The PDK used here is ASAP7 with modified .lib files: the timing, capacitance and power values were changed, while the .lef, .gds and wire RC files are unchanged. All results below are for the modified .lib, and differ from what the original PDK gives.

<file path="config.mk">
export PLATFORM = asap7
export DESIGN_NAME = sc_pointtype_ctrl
export DESIGN_NICKNAME = d
export VERILOG_FILES = /design/src/rtl/sc_pointtype_ctrl.sv
export SDC_FILE = /design/constraint.sdc
export NUM_CORES = 1
export LEC_CHECK = 0
export BUFFER_PORTS_ARGS = -buffer_cell BUFx2_ASAP7_75t_R
export CAP_MARGIN = 10
export CORE_UTILIZATION = 63
export CORNER = WC
export CTS_CLUSTER_DIAMETER = 30
export DETAILED_ROUTE_END_ITERATION = 12
export PLACE_DENSITY = 0.87
export SYNTH_ARGS = -nofsm -noshare
export SYNTH_HDL_FRONTEND = slang
export SYNTH_SLANG_ARGS = --single-unit
export WC_NLDM_LIB_FILES = /design/modified/asap7sc7p5t_AO_RVT_SS_nldm_211120.lib /design/modified/asap7sc7p5t_INVBUF_RVT_SS_nldm_220122.lib /design/modified/asap7sc7p5t_OA_RVT_SS_nldm_211120.lib /design/modified/asap7sc7p5t_SIMPLE_RVT_SS_nldm_211120.lib /design/modified/asap7sc7p5t_SEQ_RVT_SS_nldm_220123.lib
</file>
<file path="constraint.sdc">
# times in ps, capacitances in fF
create_clock -name SC_RegPOINTTYPE_CLOCK_50 -period 1190 [get_ports SC_RegPOINTTYPE_CLOCK_50]
set_input_delay 238 -clock SC_RegPOINTTYPE_CLOCK_50 [delete_from_list [all_inputs] [get_ports SC_RegPOINTTYPE_CLOCK_50]]
set_output_delay 238 -clock SC_RegPOINTTYPE_CLOCK_50 [all_outputs]
set_load 5 [all_outputs]
</file>
<file path="src/rtl/sc_pointtype_ctrl.sv">
// sc_pointtype_ctrl: turns start/left/right buttons into clear/load/rotate strobes for the point register,
// vetoing moves that would wrap or collide with the background row, with hold-to-repeat on direction buttons.
module sc_pointtype_ctrl #(
    parameter int DATAWIDTH     = 8,
    parameter int HOLD_CYCLES   = 25000000,
    parameter int REPEAT_CYCLES = 5000000,
    parameter int CNT_WIDTH     = 25
) (
    input  logic                 SC_RegPOINTTYPE_CLOCK_50,
    input  logic                 SC_RegPOINTTYPE_RESET_InHigh,
    input  logic                 SC_PointCtrl_start_InLow,
    input  logic                 SC_PointCtrl_left_InLow,
    input  logic                 SC_PointCtrl_right_InLow,
    input  logic [DATAWIDTH-1:0] SC_PointCtrl_piece_InBUS,
    input  logic [DATAWIDTH-1:0] SC_PointCtrl_background_InBUS,
    input  logic [DATAWIDTH-1:0] SC_PointCtrl_point_InBUS,
    output logic                 SC_PointCtrl_clear_OutLow,
    output logic                 SC_PointCtrl_load0_OutLow,
    output logic [1:0]           SC_PointCtrl_shiftselection_Out,
    output logic [DATAWIDTH-1:0] SC_PointCtrl_data0_OutBUS,
    output logic                 SC_PointCtrl_blocked_Out,
    output logic                 SC_PointCtrl_busy_Out
);
    typedef enum logic [2:0] {IDLE, CLEAR, LOAD, READY, SETTLE} state_t;
    state_t state, stateNext;
    logic [2:0] syncStart, syncLeft, syncRight;
    logic pressStart, pressLeft, pressRight;
    logic [CNT_WIDTH-1:0] count, limit;
    logic repeating, pend;
    logic heldLeft, heldRight, dirLeft, dirRight, inRun, clrCnt, hit, rep;
    logic moveLeft, moveRight, okLeft, okRight;
    logic [1:0] shiftNext;
    logic blockedNext;
    logic [DATAWIDTH-1:0] pt, bg;
    // bit 0/1 form the synchronizer, bit 2 holds the previous synchronized level for edge detection
    always_ff @(posedge SC_RegPOINTTYPE_CLOCK_50 or posedge SC_RegPOINTTYPE_RESET_InHigh) begin
        if (SC_RegPOINTTYPE_RESET_InHigh) begin
            syncStart  <= '1;
            syncLeft   <= '1;
            syncRight  <= '1;
            pressStart <= 1'b0;
            pressLeft  <= 1'b0;
            pressRight <= 1'b0;
        end else begin
            syncStart  <= {syncStart[1:0], SC_PointCtrl_start_InLow};
            syncLeft   <= {syncLeft[1:0], SC_PointCtrl_left_InLow};
            syncRight  <= {syncRight[1:0], SC_PointCtrl_right_InLow};
            pressStart <= syncStart[2] & ~syncStart[1];
            pressLeft  <= syncLeft[2] & ~syncLeft[1];
            pressRight <= syncRight[2] & ~syncRight[1];
        end
    end
    assign pt        = SC_PointCtrl_point_InBUS;
    assign bg        = SC_PointCtrl_background_InBUS;
    assign heldLeft  = ~syncLeft[1];
    assign heldRight = ~syncRight[1];
    assign dirLeft   = heldLeft & ~heldRight;
    assign dirRight  = heldRight & ~heldLeft;
    assign inRun     = (state == READY) || (state == SETTLE);
    assign limit     = repeating ? CNT_WIDTH'(REPEAT_CYCLES) : CNT_WIDTH'(HOLD_CYCLES);
    assign clrCnt    = !inRun || !(dirLeft || dirRight) || pressLeft || pressRight;
    assign hit       = !clrCnt && (count >= limit - CNT_WIDTH'(1));
    assign rep       = pend | hit;
    assign moveLeft  = dirLeft & ~pressRight & (pressLeft | rep);
    assign moveRight = dirRight & ~pressLeft & (pressRight | rep);
    assign okLeft    = (pt != '0) && !pt[DATAWIDTH-1] && (((pt << 1) & bg) == '0);
    assign okRight   = (pt != '0) && !pt[0] && (((pt >> 1) & bg) == '0);
    always_comb begin
        stateNext   = state;
        shiftNext   = 2'b00;
        blockedNext = 1'b0;
        case (state)
            IDLE:   stateNext = pressStart ? CLEAR : IDLE;
            CLEAR:  stateNext = LOAD;
            LOAD:   stateNext = SETTLE;
            SETTLE: stateNext = READY;
            READY: begin
                if (pressStart) stateNext = CLEAR;
                else if (moveLeft || moveRight) begin
                    if (moveLeft ? okLeft : okRight) begin
                        shiftNext = moveLeft ? 2'b01 : 2'b10;
                        stateNext = SETTLE;
                    end else blockedNext = 1'b1;
                end
            end
            default: stateNext = IDLE;
        endcase
    end
    // a repeat due while settling is held in pend until the next READY cycle
    always_ff @(posedge SC_RegPOINTTYPE_CLOCK_50 or posedge SC_RegPOINTTYPE_RESET_InHigh) begin
        if (SC_RegPOINTTYPE_RESET_InHigh) begin
            count     <= '0;
            repeating <= 1'b0;
            pend      <= 1'b0;
        end else begin
            count     <= (clrCnt || hit) ? '0 : (count == '1 ? count : count + CNT_WIDTH'(1));
            repeating <= clrCnt ? 1'b0 : (hit | repeating);
            pend      <= !clrCnt && (state != READY) && rep;
        end
    end
    always_ff @(posedge SC_RegPOINTTYPE_CLOCK_50 or posedge SC_RegPOINTTYPE_RESET_InHigh) begin
        if (SC_RegPOINTTYPE_RESET_InHigh) begin
            state                           <= IDLE;
            SC_PointCtrl_clear_OutLow       <= 1'b1;
            SC_PointCtrl_load0_OutLow       <= 1'b1;
            SC_PointCtrl_shiftselection_Out <= 2'b00;
            SC_PointCtrl_data0_OutBUS       <= '0;
            SC_PointCtrl_blocked_Out        <= 1'b0;
            SC_PointCtrl_busy_Out           <= 1'b0;
        end else begin
            state                           <= stateNext;
            SC_PointCtrl_clear_OutLow       <= stateNext != CLEAR;
            SC_PointCtrl_load0_OutLow       <= stateNext != LOAD;
            SC_PointCtrl_shiftselection_Out <= shiftNext;
            SC_PointCtrl_data0_OutBUS       <= (stateNext == CLEAR) ? SC_PointCtrl_piece_InBUS : SC_PointCtrl_data0_OutBUS;
            SC_PointCtrl_blocked_Out        <= blockedNext;
            SC_PointCtrl_busy_Out           <= (stateNext == CLEAR) || (stateNext == LOAD) || (stateNext == SETTLE);
        end
    end
endmodule
</file>
<file path="asap7_excerpts/config.mk">
# Some lines of asap7/config.mk
# A value set with ?= is a default, which the design's own settings replace.
export DONT_USE_CELLS          = *x1p*_ASAP7* *xp*_ASAP7*
export DONT_USE_CELLS          += SDF* ICG*
export IO_PLACER_H             ?= M4
export IO_PLACER_V             ?= M5
export PLACE_DENSITY ?= 0.60
export MIN_ROUTING_LAYER       ?= M2
export MIN_CLK_ROUTING_LAYER   ?= M4
export MAX_ROUTING_LAYER       ?= M7
</file>
<file path="asap7_excerpts/tech.lef">
# Some lines of asap7/lef/asap7_tech_1x_201209.lef
LAYER M2
  TYPE ROUTING ;
  DIRECTION HORIZONTAL ;
  WIDTH 0.018 ;
  PITCH 0.045 0.036 ;
END M2
LAYER M3
  TYPE ROUTING ;
  DIRECTION VERTICAL ;
  PITCH 0.036 ;
  WIDTH 0.018 ;
END M3
LAYER M4
  TYPE ROUTING ;
  DIRECTION HORIZONTAL ;
  PITCH 0.048 ;
  WIDTH 0.024 ;
END M4
LAYER M5
  TYPE ROUTING ;
  DIRECTION VERTICAL ;
  PITCH 0.048 ;
  WIDTH 0.024 ;
END M5
LAYER M6
  TYPE ROUTING ;
  DIRECTION HORIZONTAL ;
  PITCH 0.064 ;
  WIDTH 0.032 ;
END M6
LAYER M7
  TYPE ROUTING ;
  DIRECTION VERTICAL ;
  PITCH 0.064 ;
  WIDTH 0.032 ;
  TYPE ROUTING ;
  DIRECTION VERTICAL ;
END M7
# Some lines of asap7/lef/asap7sc7p5t_28_R_1x_220121a.lef
SITE asap7sc7p5t
  CLASS CORE ;
  SIZE 0.054 BY 0.270 ;
END asap7sc7p5t
</file>
<file path="asap7_excerpts/setRC.tcl">
# Some lines of asap7/setRC.tcl
# Resistance in kohm and capacitance in fF, per um of wire. Final timing uses extracted values instead.
set_layer_rc -layer M2 -resistance 4.62311E-02 -capacitance 1.84542E-01
set_layer_rc -layer M3 -resistance 3.63251E-02 -capacitance 1.53955E-01
set_layer_rc -layer M4 -resistance 2.03083E-02 -capacitance 1.89434E-01
set_layer_rc -layer M5 -resistance 1.93005E-02 -capacitance 1.71593E-01
set_layer_rc -layer M6 -resistance 1.18619E-02 -capacitance 1.76146E-01
set_layer_rc -layer M7 -resistance 1.25311E-02 -capacitance 1.47030E-01
set_wire_rc -signal -resistance 3.23151E-02 -capacitance 1.73323E-01
set_wire_rc -clock -resistance 5.13971E-02 -capacitance 1.44549E-01
</file>
<file path="asap7_excerpts/modified/cells.lib">
/* modified .lib (not the original values) */
/* An excerpt, not the whole library; the values are the modified ones that the flow read. Cells:
   for some kinds of gate, the type with the most total area after synthesis of run 1. Some cells of
   the worst setup path after layout of run 1 are included. Delay tables are given for some arcs of
   that path, cut to the rows and columns near its slews and loads. Where several tables fit an
   arc's edges, the slowest sets its delay; tables that set no delay on this path are left out.
   Further tables are examples, with their first few index points only. Units and nominal
   conditions, the same in each file, are given once. Everything else is left out. */
/* /design/modified/asap7sc7p5t_AO_RVT_SS_nldm_211120.lib (modified) */
library (asap7sc7p5t_AO_RVT_SS_nldm_211120) {
  delay_model : table_lookup;
  capacitive_load_unit (1,ff);
  leakage_power_unit : "1pW";
  time_unit : "1ps";
  voltage_unit : "1V";
  input_threshold_pct_fall : 50;
  input_threshold_pct_rise : 50;
  nom_voltage : 0.63;
  output_threshold_pct_fall : 50;
  output_threshold_pct_rise : 50;
  slew_lower_threshold_pct_fall : 10;
  slew_lower_threshold_pct_rise : 10;
  slew_upper_threshold_pct_fall : 90;
  slew_upper_threshold_pct_rise : 90;
  lu_table_template (delay_template_7x7_x1) {
    variable_1 : input_net_transition;
    variable_2 : total_output_net_capacitance;
  }
  cell (AO32x1_ASAP7_75t_R) {
    area : 0.11664;
    pin (Y) {
      direction : output;
      function : "(A1 * A2 * A3) + (B1 * B2)";
      max_capacitance : 46.08;
      timing () {
        related_pin : "B2";
        timing_sense : positive_unate;
        timing_type : combinational;
        when : "(A1 * A2 * !A3 * B1)";
        cell_fall (delay_template_7x7_x1) {
          index_1 ("40, 80");
          index_2 ("0.72, 1.44, 2.88");
          values ( \
            "37.5347, 41.2325, 47.3777", \
            "45.5592, 49.381, 55.5112" \
          );
        }
      }
    }
    pin (A1) {
      direction : input;
      capacitance : 0.326885;
    }
    pin (A2) {
      direction : input;
      capacitance : 0.267998;
    }
    pin (A3) {
      direction : input;
      capacitance : 0.301808;
    }
    pin (B1) {
      direction : input;
      capacitance : 0.290774;
    }
    pin (B2) {
      direction : input;
      capacitance : 0.261166;
    }
  }
  cell (AOI21x1_ASAP7_75t_R) {
    area : 0.11664;
    leakage_power () {
      value : 1157.61;
    }
    pin (Y) {
      direction : output;
      function : "(!A1 * !B) + (!A2 * !B)";
      max_capacitance : 23.04;
    }
    pin (A1) {
      direction : input;
      capacitance : 0.720615;
    }
    pin (A2) {
      direction : input;
      capacitance : 0.619746;
    }
    pin (B) {
      direction : input;
      capacitance : 0.746445;
    }
  }
}
/* /design/modified/asap7sc7p5t_INVBUF_RVT_SS_nldm_220122.lib (modified) */
library (asap7sc7p5t_INVBUF_RVT_SS_nldm_211120) {
  lu_table_template (delay_template_7x7_x1) {
    variable_1 : input_net_transition;
    variable_2 : total_output_net_capacitance;
  }
  power_lut_template (power_template_7x7_x1) {
    variable_1 : input_transition_time;
    variable_2 : total_output_net_capacitance;
  }
  cell (BUFx2_ASAP7_75t_R) {
    area : 0.0729;
    leakage_power () {
      value : 1603.02;
    }
    pin (Y) {
      direction : output;
      function : "A";
      max_capacitance : 92.16;
      timing () {
        related_pin : "A";
        timing_sense : positive_unate;
        timing_type : combinational;
        cell_rise (delay_template_7x7_x1) {
          index_1 ("5, 10, 20");
          index_2 ("1.44, 2.88, 5.76");
          values ( \
            "20.0138, 24.3579, 32.2796", \
            "21.5694, 25.933, 33.7732", \
            "24.5155, 28.8397, 36.7687" \
          );
        }
      }
      internal_power () {
        related_pin : "A";
        rise_power (power_template_7x7_x1) {
          index_1 ("5, 10, 20");
          index_2 ("1.44, 2.88, 5.76");
          values ( \
            "0.076683, 0.0801758, 0.0829091", \
            "0.075623, 0.0789986, 0.0817611", \
            "0.0732906, 0.076151, 0.0790675" \
          );
        }
      }
    }
    pin (A) {
      direction : input;
      capacitance : 0.36468;
    }
  }
  cell (INVx1_ASAP7_75t_R) {
    area : 0.04374;
    leakage_power () {
      value : 657.657;
    }
    pin (Y) {
      direction : output;
      function : "!A";
      max_capacitance : 46.08;
      timing () {
        related_pin : "A";
        timing_sense : negative_unate;
        timing_type : combinational;
        cell_fall (delay_template_7x7_x1) {
          index_1 ("80, 160");
          index_2 ("2.88, 5.76, 11.52");
          values ( \
            "22.8945, 31.8989, 46.4665", \
            "31.248, 44.0295, 62.2934" \
          );
        }
      }
    }
    pin (A) {
      direction : input;
      capacitance : 0.596129;
    }
  }
}
/* /design/modified/asap7sc7p5t_OA_RVT_SS_nldm_211120.lib (modified) */
library (asap7sc7p5t_OA_RVT_SS_nldm_211120) {
  lu_table_template (delay_template_7x7_x1) {
    variable_1 : input_net_transition;
    variable_2 : total_output_net_capacitance;
  }
  cell (OA211x2_ASAP7_75t_R) {
    area : 0.11664;
    pin (Y) {
      direction : output;
      function : "(A1 * B * C) + (A2 * B * C)";
      max_capacitance : 92.16;
      timing () {
        related_pin : "C";
        timing_sense : positive_unate;
        timing_type : combinational;
        when : "(A1 * !A2 * B)";
        cell_rise (delay_template_7x7_x1) {
          index_1 ("160, 320");
          index_2 ("1.44, 2.88, 5.76");
          values ( \
            "52.6463, 58.3888, 67.7789", \
            "63.2438, 69.4248, 79.1668" \
          );
        }
      }
    }
    pin (A1) {
      direction : input;
      capacitance : 0.334863;
    }
    pin (A2) {
      direction : input;
      capacitance : 0.356238;
    }
    pin (B) {
      direction : input;
      capacitance : 0.270057;
    }
    pin (C) {
      direction : input;
      capacitance : 0.277615;
    }
  }
  cell (OA21x2_ASAP7_75t_R) {
    area : 0.10206;
    leakage_power () {
      value : 2071.41;
    }
    pin (Y) {
      direction : output;
      function : "(A1 * B) + (A2 * B)";
      max_capacitance : 92.16;
      timing () {
        related_pin : "A1";
        timing_sense : positive_unate;
        timing_type : combinational;
        cell_fall (delay_template_7x7_x1) {
          index_1 ("10, 20, 40");
          index_2 ("1.44, 2.88");
          values ( \
            "31.2019, 35.594", \
            "33.1068, 37.5119", \
            "37.0462, 41.4223" \
          );
        }
      }
    }
    pin (A1) {
      direction : input;
      capacitance : 0.379624;
    }
    pin (A2) {
      direction : input;
      capacitance : 0.401764;
    }
    pin (B) {
      direction : input;
      capacitance : 0.39339;
    }
  }
}
/* /design/modified/asap7sc7p5t_SIMPLE_RVT_SS_nldm_211120.lib (modified) */
library (asap7sc7p5t_SIMPLE_RVT_SS_nldm_211120) {
  lu_table_template (delay_template_7x7_x1) {
    variable_1 : input_net_transition;
    variable_2 : total_output_net_capacitance;
  }
  power_lut_template (power_template_7x7_x1) {
    variable_1 : input_transition_time;
    variable_2 : total_output_net_capacitance;
  }
  cell (AND3x1_ASAP7_75t_R) {
    area : 0.08748;
    leakage_power () {
      value : 889.602;
    }
    pin (Y) {
      direction : output;
      function : "(A * B * C)";
      max_capacitance : 46.08;
      timing () {
        related_pin : "A";
        timing_sense : positive_unate;
        timing_type : combinational;
        cell_rise (delay_template_7x7_x1) {
          index_1 ("5, 10, 20");
          index_2 ("0.72, 1.44");
          values ( \
            "20.0651, 23.7152", \
            "20.8225, 24.4511", \
            "22.5586, 26.1979" \
          );
        }
      }
    }
    pin (A) {
      direction : input;
      capacitance : 0.427961;
    }
    pin (B) {
      direction : input;
      capacitance : 0.398684;
    }
    pin (C) {
      direction : input;
      capacitance : 0.398068;
    }
  }
  cell (MAJx2_ASAP7_75t_R) {
    area : 0.13122;
    leakage_power () {
      value : 2044.89;
    }
    pin (Y) {
      direction : output;
      function : "(A * B) + (A * C) + (B * C)";
      max_capacitance : 92.16;
      timing () {
        related_pin : "A";
        timing_sense : positive_unate;
        timing_type : combinational;
        cell_rise (delay_template_7x7_x1) {
          index_1 ("5, 10, 20");
          index_2 ("1.44, 2.88");
          values ( \
            "18.0747, 21.4317", \
            "18.9442, 22.2918", \
            "20.7665, 24.1068" \
          );
        }
      }
    }
    pin (A) {
      direction : input;
      capacitance : 0.472498;
    }
    pin (B) {
      direction : input;
      capacitance : 0.889296;
    }
    pin (C) {
      direction : input;
      capacitance : 0.750228;
    }
  }
  cell (NAND2x1_ASAP7_75t_R) {
    area : 0.08748;
    leakage_power () {
      value : 509.95;
    }
    pin (Y) {
      direction : output;
      function : "(!A) + (!B)";
      max_capacitance : 46.08;
      timing () {
        related_pin : "A";
        timing_sense : negative_unate;
        timing_type : combinational;
        cell_rise (delay_template_7x7_x1) {
          index_1 ("5, 10");
          index_2 ("0.72, 1.44, 2.88");
          values ( \
            "7.85002, 10.3392, 15.2125", \
            "8.71229, 11.2228, 16.1164" \
          );
        }
      }
      internal_power () {
        related_pin : "B";
        rise_power (power_template_7x7_x1) {
          index_1 ("5, 10");
          index_2 ("0.72, 1.44");
          values ( \
            "0.10219, 0.105387", \
            "0.0979935, 0.101996" \
          );
        }
      }
    }
    pin (A) {
      direction : input;
      capacitance : 0.721421;
    }
    pin (B) {
      direction : input;
      capacitance : 0.721066;
    }
  }
  cell (NOR2x1_ASAP7_75t_R) {
    area : 0.08748;
    leakage_power () {
      value : 1190.23;
    }
    pin (Y) {
      direction : output;
      function : "(!A * !B)";
      max_capacitance : 46.08;
      timing () {
        related_pin : "A";
        timing_sense : negative_unate;
        timing_type : combinational;
        cell_rise (delay_template_7x7_x1) {
          index_1 ("20, 40, 80");
          index_2 ("11.52, 23.04");
          values ( \
            "79.5022, 146.01", \
            "84.2302, 150.925", \
            "93.5189, 160.161" \
          );
        }
      }
    }
    pin (A) {
      direction : input;
      capacitance : 0.761566;
    }
    pin (B) {
      direction : input;
      capacitance : 0.77408;
    }
  }
  cell (OR3x1_ASAP7_75t_R) {
    area : 0.08748;
    leakage_power () {
      value : 697.009;
    }
    pin (Y) {
      direction : output;
      function : "(A) + (B) + (C)";
      max_capacitance : 46.08;
      timing () {
        related_pin : "C";
        timing_sense : positive_unate;
        timing_type : combinational;
        cell_fall (delay_template_7x7_x1) {
          index_1 ("10, 20");
          index_2 ("2.88, 5.76, 11.52");
          values ( \
            "41.2028, 52.0449, 72.0762", \
            "42.5874, 53.424, 73.4678" \
          );
        }
      }
    }
    pin (A) {
      direction : input;
      capacitance : 0.42836;
    }
    pin (B) {
      direction : input;
      capacitance : 0.398504;
    }
    pin (C) {
      direction : input;
      capacitance : 0.398911;
    }
  }
  cell (TIEHIx1_ASAP7_75t_R) {
    area : 0.04374;
    leakage_power () {
      value : 0.756108;
    }
    pin (H) {
      direction : output;
      function : "1";
    }
  }
  cell (XOR2x2_ASAP7_75t_R) {
    area : 0.16038;
    leakage_power () {
      value : 2764.89;
    }
    pin (Y) {
      direction : output;
      function : "(A * !B) + (!A * B)";
      max_capacitance : 92.16;
      timing () {
        related_pin : "A";
        timing_sense : positive_unate;
        timing_type : combinational;
        when : "!B";
        cell_rise (delay_template_7x7_x1) {
          index_1 ("5, 10, 20");
          index_2 ("1.44, 2.88");
          values ( \
            "23.0016, 27.2531", \
            "24.0158, 28.2582", \
            "25.763, 30.0052" \
          );
        }
      }
    }
    pin (A) {
      direction : input;
      capacitance : 0.601551;
    }
    pin (B) {
      direction : input;
      capacitance : 0.639821;
    }
  }
}
/* /design/modified/asap7sc7p5t_SEQ_RVT_SS_nldm_220123.lib (modified) */
library (asap7sc7p5t_SEQ_RVT_SS_nldm_220123) {
  lu_table_template (delay_template_7x7) {
    variable_1 : input_net_transition;
    variable_2 : total_output_net_capacitance;
  }
  power_lut_template (passive_power_template_7x1) {
    variable_1 : input_transition_time;
  }
  cell (DFFASRHQNx1_ASAP7_75t_R) {
    area : 0.37908;
    leakage_power () {
      value : 3163.47;
    }
    pin (QN) {
      direction : output;
      function : "IQN";
      max_capacitance : 46.08;
      timing () {
        related_pin : "CLK";
        timing_sense : non_unate;
        timing_type : rising_edge;
        cell_rise (delay_template_7x7) {
          index_1 ("40, 80");
          index_2 ("5.76, 11.52, 23.04");
          values ( \
            "125.254, 162.165, 232.784", \
            "135.611, 172.512, 243.117" \
          );
        }
      }
    }
    pin (CLK) {
      direction : input;
      capacitance : 0.381904;
      internal_power () {
        when : "(!D * !RESETN * !SETN * !QN)";
        rise_power (passive_power_template_7x1) {
          index_1 ("5, 10");
          values ( \
            "0.165569, 0.164343" \
          );
        }
      }
    }
    pin (D) {
      direction : input;
      capacitance : 0.464474;
    }
    pin (RESETN) {
      direction : input;
      capacitance : 0.619542;
    }
    pin (SETN) {
      direction : input;
      capacitance : 0.903241;
    }
    ff (IQN,IQNN) {
      clear : "!SETN";
      clocked_on : "CLK";
      next_state : "!D";
      preset : "!RESETN";
    }
  }
}
</file>
(results with the modified .lib)
After elaboration in Yosys (flattened, before gate mapping)

Index checks and enable logic that the tools add are counted.
Widths: inputs -> output; s select.

Bits of input ports: 29
Output and inout bits: 14
Register bits after elaboration: 56

Bitwise gates (word level): 20
Magnitude comparators: 1
Mux-type cells: 19
Eq/ne operators: 12
Reduce and logical (&&, ||, !) cells: 25
Add/subtract/negate cells: 2

Operator list:

| operator              | count |
|---|---|
| $mux 25               | 3 |
| $add 25x1->25 const B | 1 |
| $eq 25x25->1 const B  | 1 |
| $ge 25x25->1          | 1 |
| $sub 25x1->25 const B | 1 |
| $logic_not 8->1       | 2 |
| $pmux 3 s5            | 1 |
| $mux 2                | 5 |
| $and 1x1->1           | 9 |
| $eq 3x2->1 const B    | 3 |
| $logic_or 1x1->1      | 9 |
| $mux 3                | 3 |
| $and 7x8->8           | 1 |
| $and 8x8->8           | 1 |
| $reduce_bool 8->1     | 1 |
| $logic_and 1x1->1     | 7 |
| $mux 1                | 7 |
| $eq 3x1->1 const B    | 2 |
| $eq 3x3->1 const B    | 2 |
| $ne 3x2->1 const B    | 2 |
| $logic_not 1->1       | 5 |
| $not 1->1             | 5 |
| $or 1x1->1            | 4 |
| $logic_not 3->1       | 1 |
| other kinds (2)       | 2 |

Logic depth before layout (Yosys ltp)

Gate-level depths: netlist of run 1.

Depth in word-level cells: 20
Depth in mapped cells: 10
Gate-level depth less buffers: 8

Worst setup path before layout of run 1

OpenSTA, ideal clock, no wires.

Path kind: input -> register
Start point: input port SC_PointCtrl_point_InBUS[5]
End point: register state[2]
Path buffers: 1
Path slack: 705.2 ps
Stages on the path: 8
Arrival: 474.8 ps
Setup time: 10.0 ps
Data required time: 1180.0 ps
Cells stage by stage: OR4x1 OR5x1 AND4x1 OA211x2 AOI21x1 AOI21x1 AO32x1 BUFx2

Word-level cells in the longest chain between the ends: 8
Elaborated cells between the ends (all ways): 14

Ends and longest elaborated chain:

| element                                       | line   | text |
|---|---|---|
| from (decl)                                   | 16     | `input logic [DATAWIDTH-1:0] SC_PointCtrl_point_InBUS,` |
| $and 7x8->8, or another cell as far along     | 67     | `assign okRight = (pt != '0) && !pt[0] && (((pt >> 1) & bg) == '0);` |
| $logic_not 8->1, or another cell as far along | 67     |  |
| $logic_and 1x1->1 (on tied branches)          | 67, 66 |  |
| $mux 1 *                                      | 80     | `if (moveLeft ? okLeft : okRight) begin` |
| $mux 3 *                                      | 80     |  |
| $mux 3 *                                      | 79     | `else if (moveLeft \|\| moveRight) begin` |
| $mux 3 *                                      | 78     | `if (pressStart) stateNext = CLEAR;` |
| $pmux 3 s5 *                                  | 72     | `case (state)` |
| net stateNext[2]                              | 25     | `state_t state, stateNext;` |
| to (signal assigned)                          | 111    | `state <= stateNext;` |
| to (decl)                                     | 25     |  |

The timed path passes the listed nets; every way through them passes the cells marked *.
A chain may end at the register's enable or synchronous reset.

Worst setup path after layout of run 1

Start point: register repeating
End point: register count[19]

Word-level cells in the longest chain between the ends: 6
Elaborated cells between the ends (all ways): 7

Ends and longest elaborated chain:

| element                                                | line | text |
|---|---|---|
| from (decl)                                            | 29   | `logic repeating, pend;` |
| from (signal assigned)                                 | 97   | `repeating <= clrCnt ? 1'b0 : (hit \| repeating);` |
| $mux 25 *                                              | 60   | `assign limit = repeating ? CNT_WIDTH'(REPEAT_CYCLES) : CNT_WIDTH'(HOLD_CYCLES);` |
| $sub 25x1->25 *                                        | 62   | `assign hit = !clrCnt && (count >= limit - CNT_WIDTH'(1));` |
| $ge 25x25->1 *                                         | 62   |  |
| $logic_and 1x1->1 *                                    | 62   |  |
| $logic_or 1x1->1 *                                     | 96   | `count <= (clrCnt \|\| hit) ? '0 : (count == '1 ? count : count + CNT_WIDTH'(1));` |
| $ne 2x2->1 (no line) / $mux 25 (equally long branches) | --   |  |
| to (signal assigned)                                   | 96   |  |
| to (decl)                                              | 28   | `logic [CNT_WIDTH-1:0] count, limit;` |

Mark *: on every way between the ends. The rest lies on a longest branch, timed or not.

The excerpt's cells in the synthesized netlist of run 1

Cells by type:

| cell type                     | count | total area (µm²) |
|---|---|---|
| DFFASRHQNx1                   | 56    | 21.228 |
| BUFx2                         | 39    | 2.843 |
| NAND2x1                       | 27    | 2.362 |
| AND3x1                        | 23    | 2.012 |
| OA21x2                        | 18    | 1.837 |
| INVx1                         | 38    | 1.662 |
| OR3x1                         | 17    | 1.487 |
| AOI21x1                       | 8     | 0.933 |
| OA211x2                       | 7     | 0.816 |
| XOR2x2                        | 5     | 0.802 |
| NOR2x1                        | 9     | 0.787 |
| AO32x1                        | 3     | 0.350 |
| MAJx2                         | 1     | 0.131 |
| TIEHIx1                       | 1     | 0.044 |
| types not in the excerpt (21) | 61    | 7.159 |
| all cells                     | 313   | 44.454 |

Cell delays on the worst setup path of the routed design of run 1

Extracted parasitics: loads include the wires, and delays are computed at the effective capacitance, not at the whole load.

Path kind: register -> register
Clock arrival at the launching flip-flop: 64.1 ps

Arc by arc:

| cell type   | arc     | transitions | wire delay to the input (ps) | input transition (ps) | fanout | load capacitance (fF) | arc delay (ps) |
|---|---|---|---|---|---|---|---|
| DFFASRHQNx1 | CLK->QN | rise->rise  | 0.0                          | 53.8                  | 9      | 7.25                  | 137.7 |
| INVx1       | A->Y    | rise->fall  | 1.6                          | 119.4                 | 7      | 4.88                  | 34.3 |
| AO32x1      | B2->Y   | fall->fall  | 0.4                          | 41.6                  | 1      | 0.60                  | 37.3 |
| OA211x2     | B->Y    | fall->fall  | 0.1                          | 12.1                  | 1      | 0.54                  | 42.5 |
| OA21x2      | A1->Y   | fall->fall  | 0.1                          | 16.4                  | 2      | 0.94                  | 30.9 |
| OR3x1       | C->Y    | fall->fall  | 0.1                          | 12.5                  | 6      | 3.86                  | 45.1 |
| NOR2x1      | A->Y    | fall->rise  | 0.3                          | 35.9                  | 24     | 14.23                 | 97.3 |
| OA211x2     | C->Y    | rise->rise  | 2.0                          | 197.3                 | 1      | 0.61                  | 51.7 |

Arrival: 545.4 ps
Data required time: 1231.6 ps
Path slack: 686.2 ps

(results with the modified .lib)
==> results of run 1 <==
-- metal layers --
layer	vias to the layer above	GRT usage, %	part of all wire [%]
M1	1079	-	-
M2	1531	17.79	37
M3	151	14.63	50
M4	25	1.885	8.5
M5	0	2.652	4.4
M6	0	0	0
M7	-	0	0
-- cells in the mapped netlist, types with 3 or more instances --
cell type                count  area, µm²
AO32x1_ASAP7_75t_R           3     0.3499
OAI21x1_ASAP7_75t_R          5     0.5832
OR5x1_ASAP7_75t_R            3     0.3499
XOR2x2_ASAP7_75t_R           5     0.8019
NAND2x1_ASAP7_75t_R         27      2.362
OA211x2_ASAP7_75t_R          7     0.8165
AO21x1_ASAP7_75t_R           6     0.5249
OR2x4_ASAP7_75t_R            6     0.6998
AND2x2_ASAP7_75t_R           9     0.7873
BUFx2_ASAP7_75t_R           39      2.843
AOI21x1_ASAP7_75t_R          8     0.9331
INVx1_ASAP7_75t_R           38      1.662
AO221x1_ASAP7_75t_R          3     0.4374
AND3x1_ASAP7_75t_R          23      2.012
OA21x2_ASAP7_75t_R          18      1.837
OR2x2_ASAP7_75t_R            7     0.6124
DFFASRHQNx1_ASAP7_75t_R     56      21.23
NOR3x1_ASAP7_75t_R           3     0.4811
AO22x1_ASAP7_75t_R           3     0.3937
NOR2x1_ASAP7_75t_R           9     0.7873
OR3x1_ASAP7_75t_R           17      1.487
-- path summary, 6_finish.rpt --
kind,endpoint,slack [ps],cells after the start
worst max-delay path,count[19],686,7
worst min-delay path,syncLeft[1],55,1
worst max register to register,count[19],686,7
worst min register to register,syncLeft[1],55,1
max in group asynchronous,syncRight[1],922,3
min in group asynchronous,SC_PointCtrl_data0_OutBUS[5],189,3
-- flip-flops by register name (all words and copies together) (netlist names), 2 cells and up --
register / count
syncLeft: 3
SC_PointCtrl_shiftselection_Out: 2
syncRight: 3
syncStart: 3
state: 3
count: 25
SC_PointCtrl_data0_OutBUS: 8
-- area by class of cell --
type | count | share of cell area (%)
multi-input cells | 178 | 37.47
flip-flops and latches | 56 | 42.92
inverters | 38 | 3.361
clock buffers | 6 | 1.268
tie cells | 56 | 4.953
repair buffers | 43 | 6.486
well taps | 60 | 3.538
-- cells in the final DEF (no fill, tap or decap) --
| cell | instances |
|---|---|
| MAJx2_ASAP7_75t_R | 1 |
| OR3x1_ASAP7_75t_R | 17 |
| XNOR2x2_ASAP7_75t_R | 2 |
| OR2x4_ASAP7_75t_R | 6 |
| BUFx2_ASAP7_75t_R | 47 |
| INVx1_ASAP7_75t_R | 38 |
| DFFASRHQNx1_ASAP7_75t_R | 56 |
| OA211x2_ASAP7_75t_R | 7 |
| XOR2x2_ASAP7_75t_R | 5 |
| BUFx6f_ASAP7_75t_R | 1 |
| OAI22x1_ASAP7_75t_R | 1 |
| BUFx12f_ASAP7_75t_R | 1 |
| AO32x1_ASAP7_75t_R | 3 |
| AO221x1_ASAP7_75t_R | 3 |
| NOR2x2_ASAP7_75t_R | 1 |
| NAND2x1_ASAP7_75t_R | 27 |
| OR5x1_ASAP7_75t_R | 3 |
| OAI21x1_ASAP7_75t_R | 5 |
| AND2x4_ASAP7_75t_R | 1 |
| AO21x1_ASAP7_75t_R | 6 |
| AO22x1_ASAP7_75t_R | 3 |
| AND4x1_ASAP7_75t_R | 2 |
| OA21x2_ASAP7_75t_R | 18 |
| OR2x2_ASAP7_75t_R | 7 |
| TIEHIx1_ASAP7_75t_R | 56 |
| AND2x2_ASAP7_75t_R | 9 |
| AND3x1_ASAP7_75t_R | 23 |
| NOR3x1_ASAP7_75t_R | 3 |
| NAND3x1_ASAP7_75t_R | 2 |
| XNOR2x1_ASAP7_75t_R | 1 |
| AOI21x1_ASAP7_75t_R | 8 |
| OR4x1_ASAP7_75t_R | 2 |
| NOR2x1_ASAP7_75t_R | 9 |
| OA22x2_ASAP7_75t_R | 1 |
| AOI221x1_ASAP7_75t_R | 1 |
| OR5x2_ASAP7_75t_R | 1 |
-- stage by stage --
step | setup WS, ps | power (mW)
finish | 686.2 | 0.08156
floorplan | 705.2 | 0.06468
global placement | 687.9 | 0.06666
CTS | 687.2 | 0.08180
detailed placement | 683.7 | 0.06733
global route | 665.2 | 0.08534
-- kinds of logic (layout without fill, tap and decap cells) --
| group | count (synthesis) | in the layout | synth area share, % |
|---|---|---|---|
| DFF | 56 | 56 | 47.75 |
| and+or+nand+nor | 113 | 113 | 24.14 |
| xor gates and xnor gates | 8 | 8 | 2.919 |
| adders and majority gates | 1 | 1 | 0.2952 |
| AOI/OAI and AO/OA | 56 | 56 | 14.33 |
| buffers and inverters | 78 | 87 | 10.46 |
| other | 1 | 56 | 0.09839 |
-- where the power goes --
| part | switching (mW) | internal (mW) | leakage, nW |
|---|---|---|---|
| clock | 0.0112 | 0.00379 | 8.82 |
| sequential | 0.00407 | 0.0307 | 93.9 |
| combinational | 0.0202 | 0.0112 | 237 |
-- worst max-delay path, stage by stage (launching register included) --
cell and delay (ps):
DFFASRHQNx1_ASAP7_75t_R 138, INVx1_ASAP7_75t_R 34, AO32x1_ASAP7_75t_R 37, OA211x2_ASAP7_75t_R 42, OA21x2_ASAP7_75t_R 31, OR3x1_ASAP7_75t_R 45
NOR2x1_ASAP7_75t_R 97, OA211x2_ASAP7_75t_R 52
==> results summary, run 1 <==
The flow ran to the end, and the final reports show no timing, DRC or antenna violations. The floorplan die area is ~110 µm². The clock skew is between 8 and 9 ps. The number of storage elements in the synthesis netlist came out at 56. The total negative setup slack is 0 ps. In this run the worst hold path is classified as flip-flop to flip-flop. The fraction of final layout cells sized beyond drive strength 1 is roughly 29%. The transition time of the tightest slew-check pin is around 200 ps. The final period utilization is around 42%. In this run, CTS created clock tree buffers numbering 5. After layout, the minimum clock period comes to 503.8 ps. The initial utilization of the core area, before any placement, comes to 65.57%.

The max-capacitance violation count is 0. The mean post-synth cell area is 0.1420 µm². The layout has between 300 and 400 filler cells.

The startpoint of the worst-slack reg-to-reg timing path is repeating. The final max-slew violation count came out at 0. In this run the vertical extent of the chip is between 10 and 15 µm.

The M2 layer wirelength in the final routing is roughly 230 µm. In the final layout, the multi-input gates occupy 18.53 µm². The final-stage net count is around 410. The maximum VDD drop is between 0.4 and 0.5 mV. The largest net degree at the start of global routing came out at 57. The length of the first detailed-routing pass in iterations came out at 4. 43 I/O pins were placed.

The clock network latency to the later pin of the worst-skew pair came out at between 60 and 70 ps. The hold buffer count at CTS came out at 0. The number of resized instances in the post-cts repair step came out at 0. The number of global-route vias before repair is around 2.6k. The ratio of routed vias to standard cells came out at 6.375. Of all nets on the critical path, the largest fanout is 24. The count of final setup violators came out at 0. The M4 routed wirelength is about 54 µm. The routed wire length per instance came out at 1.458 µm. The total global routing overflow is 0.

The worst setup path is launched from a flip-flop. The synthesized netlist cell count is between 300 and 400. The overall die width is around 10 µm. The longest clock path from root to sink contains 2 buffers.

The detailed router placed roughly 2.8k vias in this run. The static leakage came out at between 300 and 400 nW. On the final layout, the worst hold slack is approximately 55 ps.

The worst path required time is 1232 ps. Input and output buffers added on the ports amount to between 40 and 50. The first global-routing pass estimated approximately 1.1 mm of wire.

The cell row count came out at 30. The detailed-routed wire length on M3 is between 300 and 400 µm. The clock transition at the registers of the reported paths came out at approximately 54 ps. The final weighted congestion of routability-driven global placement is 0.5480. Across every metal layer, demand over resource in global routing totals between 7 and 8%. The H-tree level count came out at 2. The number of warning messages in the yosys log is 1. The core footprint is between 60 and 70 µm². 0 antenna diodes ended up in the layout.

The number of sinks handled by clock tree synthesis is 56. Tracing the worst setup path back leads to its startpoint at repeating. The hold path startpoint is syncLeft[0]. The cell total after placement is 431. The total count of hold-check failures in the final report came out at 0. The data arrival time of the worst path came out at 545 ps.

The fmax came out at approximately 2000 MHz. The HPWL after detailed placement came out at about 480 µm. The DRC violations left came out at 0.

The tree is rooted in a BUFx2_ASAP7_75t_R. The TritonCTS clock tree is done. The remaining max-slew budget at the tightest pin is 38.30%.

After detailed placement, the total cell area comes to ~49 µm². Setup repair after global routing left no endpoint under its margin. The post-detailed-route count of antenna-violating nets came out at 0. The post-synthesis cell type count came out at 35. The mapped cell area is 44.45 µm². The total length of routed wires is 637 µm.

In this run, the number of DRC markers left after iteration 0 of detailed routing was 73. Dividing total power by cell area gives a power density of 1649 nW/µm². The post-route non-filler standard cell count came out at ~440. The share of the yosys chip area belonging to registers is a little under half. The relative area change from synthesis to final layout came out at 11.25%. The utilization after layout is 72.95%.

In the synthesized netlist the dominant register cell turns out to be DFFASRHQNx1_ASAP7_75t_R. After synthesis, the share of flip-flops with an asynchronous set or reset is between 90% and 100%. The type of the setup path with the least slack is flip-flop to flip-flop.

The cell area after layout is between 40 and 50 µm². The worst setup path is captured at a flip-flop. The post-CTS setup-driven buffer insertion count came out at 0.

Summing all flip-flop and latch instances after layout gives about 21 µm².
Note: power is estimated with default switching activity, not from simulation.
==> inputs of run 2 (changes only) <==
Settings changed: CORE_UTILIZATION 63 to 53, PLACE_DENSITY 0.87 to 0.78.
Clock period 1190 ps to 460 ps, I/O delays scaled along.
(results with the modified .lib)
==> run 2 against run 1 <==
Net effect:
- power grew to 2.6 times the previous value
- flip-flop and latch count stayed put
- non-clock buffer count is 8 higher
- critical endpoint is now count[23]
==> results summary, run 2 (synthesis gave the netlist of run 1 again) <==
Result of the run: complete, no violations (unchanged). The cell area after layout is 50.88 µm² (was 49.46 µm²). The remaining max-slew budget at the tightest pin came out at 57.45% (was 38.30%).

The data arrival time of the worst path came out at 490 ps (was 545 ps). The via count came out at 2751 (was 2786). The relative area change from synthesis to final layout is 14.46% (was 11.25%). The length of the first detailed-routing pass in iterations is 4 (unchanged). The number of buffers created by CTS is 5 (unchanged).

The overall fraction of global-route tracks in use is 6.718% (was 7.502%). The number of sinks handled by clock tree synthesis came out at 56 (unchanged). The total negative setup slack came to 0 ps (unchanged).

The maximum VDD drop came to 1.872 mV (was 0.4968 mV). The global-route wire length before repair was 1.107 mm (was 1.105 mm). The final-stage net count was 415 (was 407).

The final weighted congestion of routability-driven global placement is 0.5607 (was 0.5480). The shortest clock period the worst path allows after layout is 449.4 ps (was 503.8 ps). The final period utilization came out at 97.70% (was 42.34%). The count of routing violations after the opening detailed-route iteration came to 68 (was 73).

The number of diodes added for antenna fixing is 0 (unchanged). The worst-case clock buffer depth came out at 2 (unchanged). The cell row count is 33 (was 30). The ratio of total power to cell area was 4166 nW/µm² (was 1649 nW/µm²).

The count of pins on the block boundary is 43 (unchanged). The post-route non-filler standard cell count came out at 453 (was 437). The count of final setup violators came out at 0 (unchanged). The critical path launch point type was a flip-flop (unchanged).

The clock tree root driver cell was BUFx2_ASAP7_75t_R (unchanged). The total global routing overflow is 0 (unchanged). The floorplan die area is 124.5 µm² (was 108.2 µm²). The ratio of routed vias to standard cells is 6.073 (was 6.375). The pre-CTS worst setup slack came out at 1.652 ps (was 683.7 ps). The class of the tightest hold or removal check was input port to flip-flop (was flip-flop to flip-flop). The fraction of final layout cells sized beyond drive strength 1 is 30.49% (was 28.65%). The number of fill cells was 413 (was 335). The DRC violations left was 0 (unchanged). The number of resized instances in the post-cts repair step came out at 0 (unchanged).

The overall die width is 11.16 µm (was 10.40 µm). Highest-count cells in the layout ignoring fill and taps: DFFASRHQNx1_ASAP7_75t_R, TIEHIx1_ASAP7_75t_R, BUFx2_ASAP7_75t_R, INVx1_ASAP7_75t_R, NAND2x1_ASAP7_75t_R (unchanged). The type of the setup path with the least slack is flip-flop to flip-flop (unchanged). The instance area at placement is 49.44 µm² (was 48.83 µm²). The post-detailed-route count of antenna-violating nets was 0 (unchanged). The final max-slew violation count is 0 (unchanged). The transition time of the tightest slew-check pin came out at 136.2 ps (was 197.4 ps).

The register area was 21.23 µm² (unchanged). The clock skew is 7.214 ps (was 8.326 ps). The number of global-route vias before repair came to 2592 (was 2584). The overall die height came out at 11.16 µm (was 10.40 µm). Top Registers: count x25, SC_PointCtrl_data0_OutBUS x8 (unchanged). The smallest setup slack after layout came out at 10.56 ps (was 686.2 ps). The H-tree level count is 2 (unchanged). The core footprint came to 81.31 µm² (was 67.80 µm²). The utilization after layout came out at 62.58% (was 72.95%). The static leakage was 374.2 nW (was 340.2 nW). The count of input and output buffers was 42 (unchanged). The routed wire length per instance came out at 1.442 µm (was 1.458 µm). The total area of multi-input combinational cells came to 18.53 µm² (unchanged). The cell total after placement came to 440 (was 431).

The HPWL after detailed placement came out at 490.8 µm (was 484.1 µm). The worst path required time is 501 ps (was 1232 ps). The element type at the critical path end was a flip-flop (unchanged). The fmax came to 2225 MHz (was 1985 MHz). Setup repair after global routing missed its margin: false (unchanged). The TritonCTS clock tree is done (unchanged).

The clock transition at the registers of the reported paths came out at 53 ps (was 54 ps). The total length of routed wires is 653 µm (was 637 µm). The max-capacitance violation count was 0 (unchanged). The largest register by flop count is count (unchanged).

The top fanout value on the critical path is 7 (was 24). The largest net degree at the start of global routing is 57 (unchanged). The total count of hold-check failures in the final report came out at 0 (unchanged). The initial core utilization is 54.67% (was 65.57%). The number of flip-flops in the largest register came out at 25 (unchanged).

The clock network latency to the later pin of the worst-skew pair is 65 ps (about the same).
## run 2: cell types whose count changed in the layout (fill, tap and decap cells not counted)
cell and change:
BUFx12f_ASAP7_75t_R -1, BUFx6f_ASAP7_75t_R +9, BUFx4_ASAP7_75t_R +2
## run 2: cell type report
class | instances | share of cell area (%)
inverters | 38 | 3.266
multi-input cells | 178 | 36.42
tie cells | 56 | 4.814
flip-flops and latches | 56 | 41.72
clock buffers | 8 | 1.404
well taps | 66 | 3.782
repair buffers | 51 | 8.596
## run 2: through the flow
step	total power [mW]	hold slack, ps
global route	0.2223	7.298
detailed placement	0.1742	57.54
floorplan	0.1668	56.73
finish	0.2120	16.39
global placement	0.1727	56.88
CTS	0.2137	14.23
## run 2: worst max-delay path: stages, from the launching register on
cell and delay (ps):
DFFASRHQNx1_ASAP7_75t_R 101, OR5x1_ASAP7_75t_R 63, OR5x2_ASAP7_75t_R 73, OR5x1_ASAP7_75t_R 60
OR3x1_ASAP7_75t_R 38, OR2x2_ASAP7_75t_R 32, NOR2x2_ASAP7_75t_R 16, XNOR2x1_ASAP7_75t_R 24
AND2x4_ASAP7_75t_R 18
## run 2: power by group
group / total, mW / switching [mW] / internal [mW]
Sequential: 0.0900 / 0.0104 / 0.0795
Combinational: 0.0827 / 0.0520 / 0.0304
Clock: 0.0393 / 0.0285 / 0.0107
Total: 0.212 / 0.0910 / 0.121
## run 2: what timing repair did
item                                    CTS  global route
endpoints found under the hold margin     0             0
endpoints found under the setup margin    1             1
hold buffers                              0             0
setup buffers                             4             1
gates cloned                              0             0
pin swaps                                 1             1
## run 2: layer usage
metal | wire [µm] | share of wire [%] | track usage [%] | vias up
M1 | - | - | - | 1095
M2 | 253 | 39 | 15.63 | 1485
M3 | 313 | 48 | 12.88 | 147
M4 | 61 | 9.3 | 2.090 | 24
M5 | 25 | 3.8 | 2.442 | 0
M6 | 0 | 0 | 0 | 0
M7 | 0 | 0 | 0 | -
## run 2: final timing paths
check,to,slack [ps],start,cells after the start
worst max-delay path,count[23],11,count[3],8
worst min-delay path,syncRight[0],16,SC_PointCtrl_right_InLow,1
worst max register to register,count[23],11,count[3],8
worst min register to register,syncRight[1],55,syncRight[0],1
max in group asynchronous,syncStart[2],340,SC_RegPOINTTYPE_RESET_InHigh,3
min in group asynchronous,SC_PointCtrl_data0_OutBUS[7],45,SC_RegPOINTTYPE_RESET_InHigh,3
==> inputs of run 3 (changes only) <==
Settings changed: CORE_UTILIZATION 53 to 50, PLACE_DENSITY 0.78 to 0.75.
(results with the modified .lib)
==> run 3 against run 2 <==
Net effect:
- via count grew 1.7%
- power grew 0.23%
- critical path depth is the same
- register-to-register slack lost 4 ps
- cell area shrank 0.17%
- combinational power is essentially flat
- sequential power is essentially flat
- worst setup slack lost 4.1 ps
- final cell count grew 0.22%
- non-clock buffer count shrank 1
- global-route usage shrank 0.38 points
- largest power group unchanged
==> results summary, run 3 (synthesis gave the netlist of run 1 again) <==
The via count came to 2797 (was 2751). The core footprint came out at 86.26 µm² (was 81.31 µm²). The HPWL after detailed placement came out at 499.6 µm (was 490.8 µm). The cell family with the largest share of critical-path delay is simple AND/OR/NAND/NOR gates (unchanged). The number of buffers created by CTS is 5 (unchanged). The smallest setup slack after layout is 6.422 ps (was 10.56 ps). The worst path required time came out at 503 ps (was 501 ps). The critical path's most frequent cell was OR5x1_ASAP7_75t_R (unchanged). The overall die width is 11.43 µm (was 11.16 µm). The number of diodes added for antenna fixing is 0 (unchanged).

The transition time of the tightest slew-check pin came out at 241.9 ps (was 136.2 ps). The overall die height is 11.43 µm (was 11.16 µm). The post-detailed-route count of antenna-violating nets came out at 0 (unchanged). The worst slack on hold paths came out at 14.27 ps (was 16.39 ps).

The floorplan die area was 130.6 µm² (was 124.5 µm²). The register area is 21.23 µm² (unchanged). The power consumption came out at 0.2125 mW (was 0.2120 mW). The count of input and output buffers was 42 (unchanged). The largest net degree at the start of global routing is 36 (was 57). The cell row count came out at 34 (was 33).

The top fanout value on the critical path is 7 (unchanged). The initial core utilization is 51.54% (was 54.67%). The cell total after placement is 442 (was 440). The post-route non-filler standard cell count is 454 (was 453). The M2 layer wirelength in the final routing is 272 µm (was 253 µm). The maximum VDD drop is 1.843 mV (was 1.872 mV). The final period utilization came out at 98.60% (was 97.70%). The worst-case clock buffer depth is 2 (unchanged). The global-route wire length before repair is 1.139 mm (was 1.107 mm). The final weighted congestion of routability-driven global placement came out at 0.5441 (was 0.5607). The number of resized instances in the post-cts repair step came to 0 (unchanged). The ratio of routed vias to standard cells is 6.161 (was 6.073). The critical path launch point type is a flip-flop (unchanged).

The hold buffer count at CTS is 0 (unchanged). The largest register by flop count is count (unchanged). The overall fraction of global-route tracks in use is 6.333% (was 6.718%). The number of sinks handled by clock tree synthesis is 56 (unchanged). The max-capacitance violation count was 0 (unchanged). The total area of multi-input combinational cells is 18.53 µm² (unchanged).

The final-stage net count came to 414 (was 415). The detailed-routed wire length on M3 was 322 µm (was 313 µm). Top Registers: count x25, SC_PointCtrl_data0_OutBUS x8 (unchanged). The shortest clock period the worst path allows after layout is 453.6 ps (was 449.4 ps).

The number of flip-flops in the largest register came out at 25 (unchanged). The TritonCTS clock tree is done (unchanged). The data arrival time of the worst path is 496 ps (was 490 ps). The total global routing overflow is 0 (unchanged).

The pre-CTS worst setup slack is 4.651 ps (was 1.652 ps). The static leakage came to 369.1 nW (was 374.2 nW). The DRC violations left came out at 0 (unchanged).

The critical path buffer and inverter count came out at 0 (unchanged). The total count of hold-check failures in the final report came out at 0 (unchanged). The M4 routed wirelength is 45 µm (was 61 µm). The element type at the critical path end was a flip-flop (unchanged). The count of pins on the block boundary came out at 43 (unchanged). Highest-count cells in the layout ignoring fill and taps: DFFASRHQNx1_ASAP7_75t_R, TIEHIx1_ASAP7_75t_R, BUFx2_ASAP7_75t_R, INVx1_ASAP7_75t_R, NAND2x1_ASAP7_75t_R (unchanged). The count of routing violations after the opening detailed-route iteration came out at 70 (was 68).

Result of the run: complete, no violations (unchanged). The length of the first detailed-routing pass in iterations came out at 3 (was 4). Critical-path cell list: OR5x1 > OR5x2 > OR5x1 > OR3x1 > OR2x2 > NOR2x2 > XNOR2x1 > AND2x4 (unchanged). The clock network latency to the later pin of the worst-skew pair is 66 ps (was 65 ps). The count of final setup violators is 0 (unchanged). The final max-slew violation count is 0 (unchanged).

The remaining max-slew budget at the tightest pin is 24.41% (was 57.45%). The type of the setup path with the least slack is flip-flop to flip-flop (unchanged). The H-tree level count was 2 (unchanged). The number of fill cells came to 449 (was 413). The class of the tightest hold or removal check is input port to flip-flop (unchanged). The clock skew is 7.305 ps (was 7.214 ps). The library cell contributing the largest single delay on the critical path was DFFASRHQNx1_ASAP7_75t_R (unchanged). The fmax came to 2205 MHz (was 2225 MHz). The utilization after layout came out at 58.89% (was 62.58%). The clock tree root driver cell is BUFx2_ASAP7_75t_R (unchanged). The relative area change from synthesis to final layout is 14.27% (was 14.46%).

The ratio of total power to cell area is 4183 nW/µm² (was 4166 nW/µm²). The largest stage delay on the critical path was 100 ps (was 101 ps). The fraction of final layout cells sized beyond drive strength 1 is 30.31% (was 30.49%). The number of global-route vias before repair came out at 2609 (was 2592). Setup repair after global routing missed its margin: true (was false).

The clock transition at the registers of the reported paths came out at 52 ps (was 53 ps). The total length of routed wires is 665 µm (was 653 µm). The routed wire length per instance came out at 1.465 µm (was 1.442 µm).
run 3: changes by cell type in the layout (fill, tap and decap cells not counted), sizes merged:
cell  delta
BUF      -1
run 3: report_power, final:
part	internal (mW)	switching (mW)
clock	0.0107	0.0294
sequential	0.0795	0.0103
combinational	0.0300	0.0522
run 3: area by class of cell:
type	count	area share [%]
sequential	56	41.79
multi-input combinational	178	36.48
timing repair buffer	50	8.324
tie	56	4.822
tap	68	3.904
inverter	38	3.272
clock buffer	8	1.406
run 3: metrics by stage:
| stage | setup TNS (ps) | cell area (µm²) |
|---|---|---|
| 2_1_floorplan | 0 | 46.86 |
| 3_3_place_gp | 0 | 49.50 |
| 3_5_place_dp | 0 | 49.50 |
| 4_1_cts | 0 | 50.36 |
| 5_1_grt | -1.158 | 50.80 |
| 6_report | 0 | 50.80 |
run 3: per-layer routing:
metal,share of wire [%],GRT usage (%),up-vias
M7,0,0,-
M6,0,0,0
M5,3.6,2.270,0
M4,6.8,1.503,23
M3,48,12.22,129
M2,41,15.19,1551
M1,-,-,1094
run 3: what timing repair did:
| action | 4_1_cts | 5_1_grt |
|---|---|---|
| pin swaps | 0 | 4 |
| gates cloned | 0 | 0 |
| setup endpoints to repair | 1 | 2 |
| setup buffers | 1 | 3 |
run 3: path summary, 6_finish.rpt:
| path | depth (start not counted) | start | slack, ps | to |
|---|---|---|---|---|
| worst max register to register | 8 | count[4] | 6 | count[23] |
| worst min-delay path | 1 | SC_PointCtrl_left_InLow | 14 | syncLeft[0] |
| worst max-delay path | 8 | count[4] | 6 | count[23] |
| worst min register to register | 1 | syncLeft[0] | 54 | syncLeft[1] |
| min in group asynchronous | 2 | SC_RegPOINTTYPE_RESET_InHigh | 68 | SC_PointCtrl_data0_OutBUS[0] |
| max in group asynchronous | 3 | SC_RegPOINTTYPE_RESET_InHigh | 271 | count[21] |
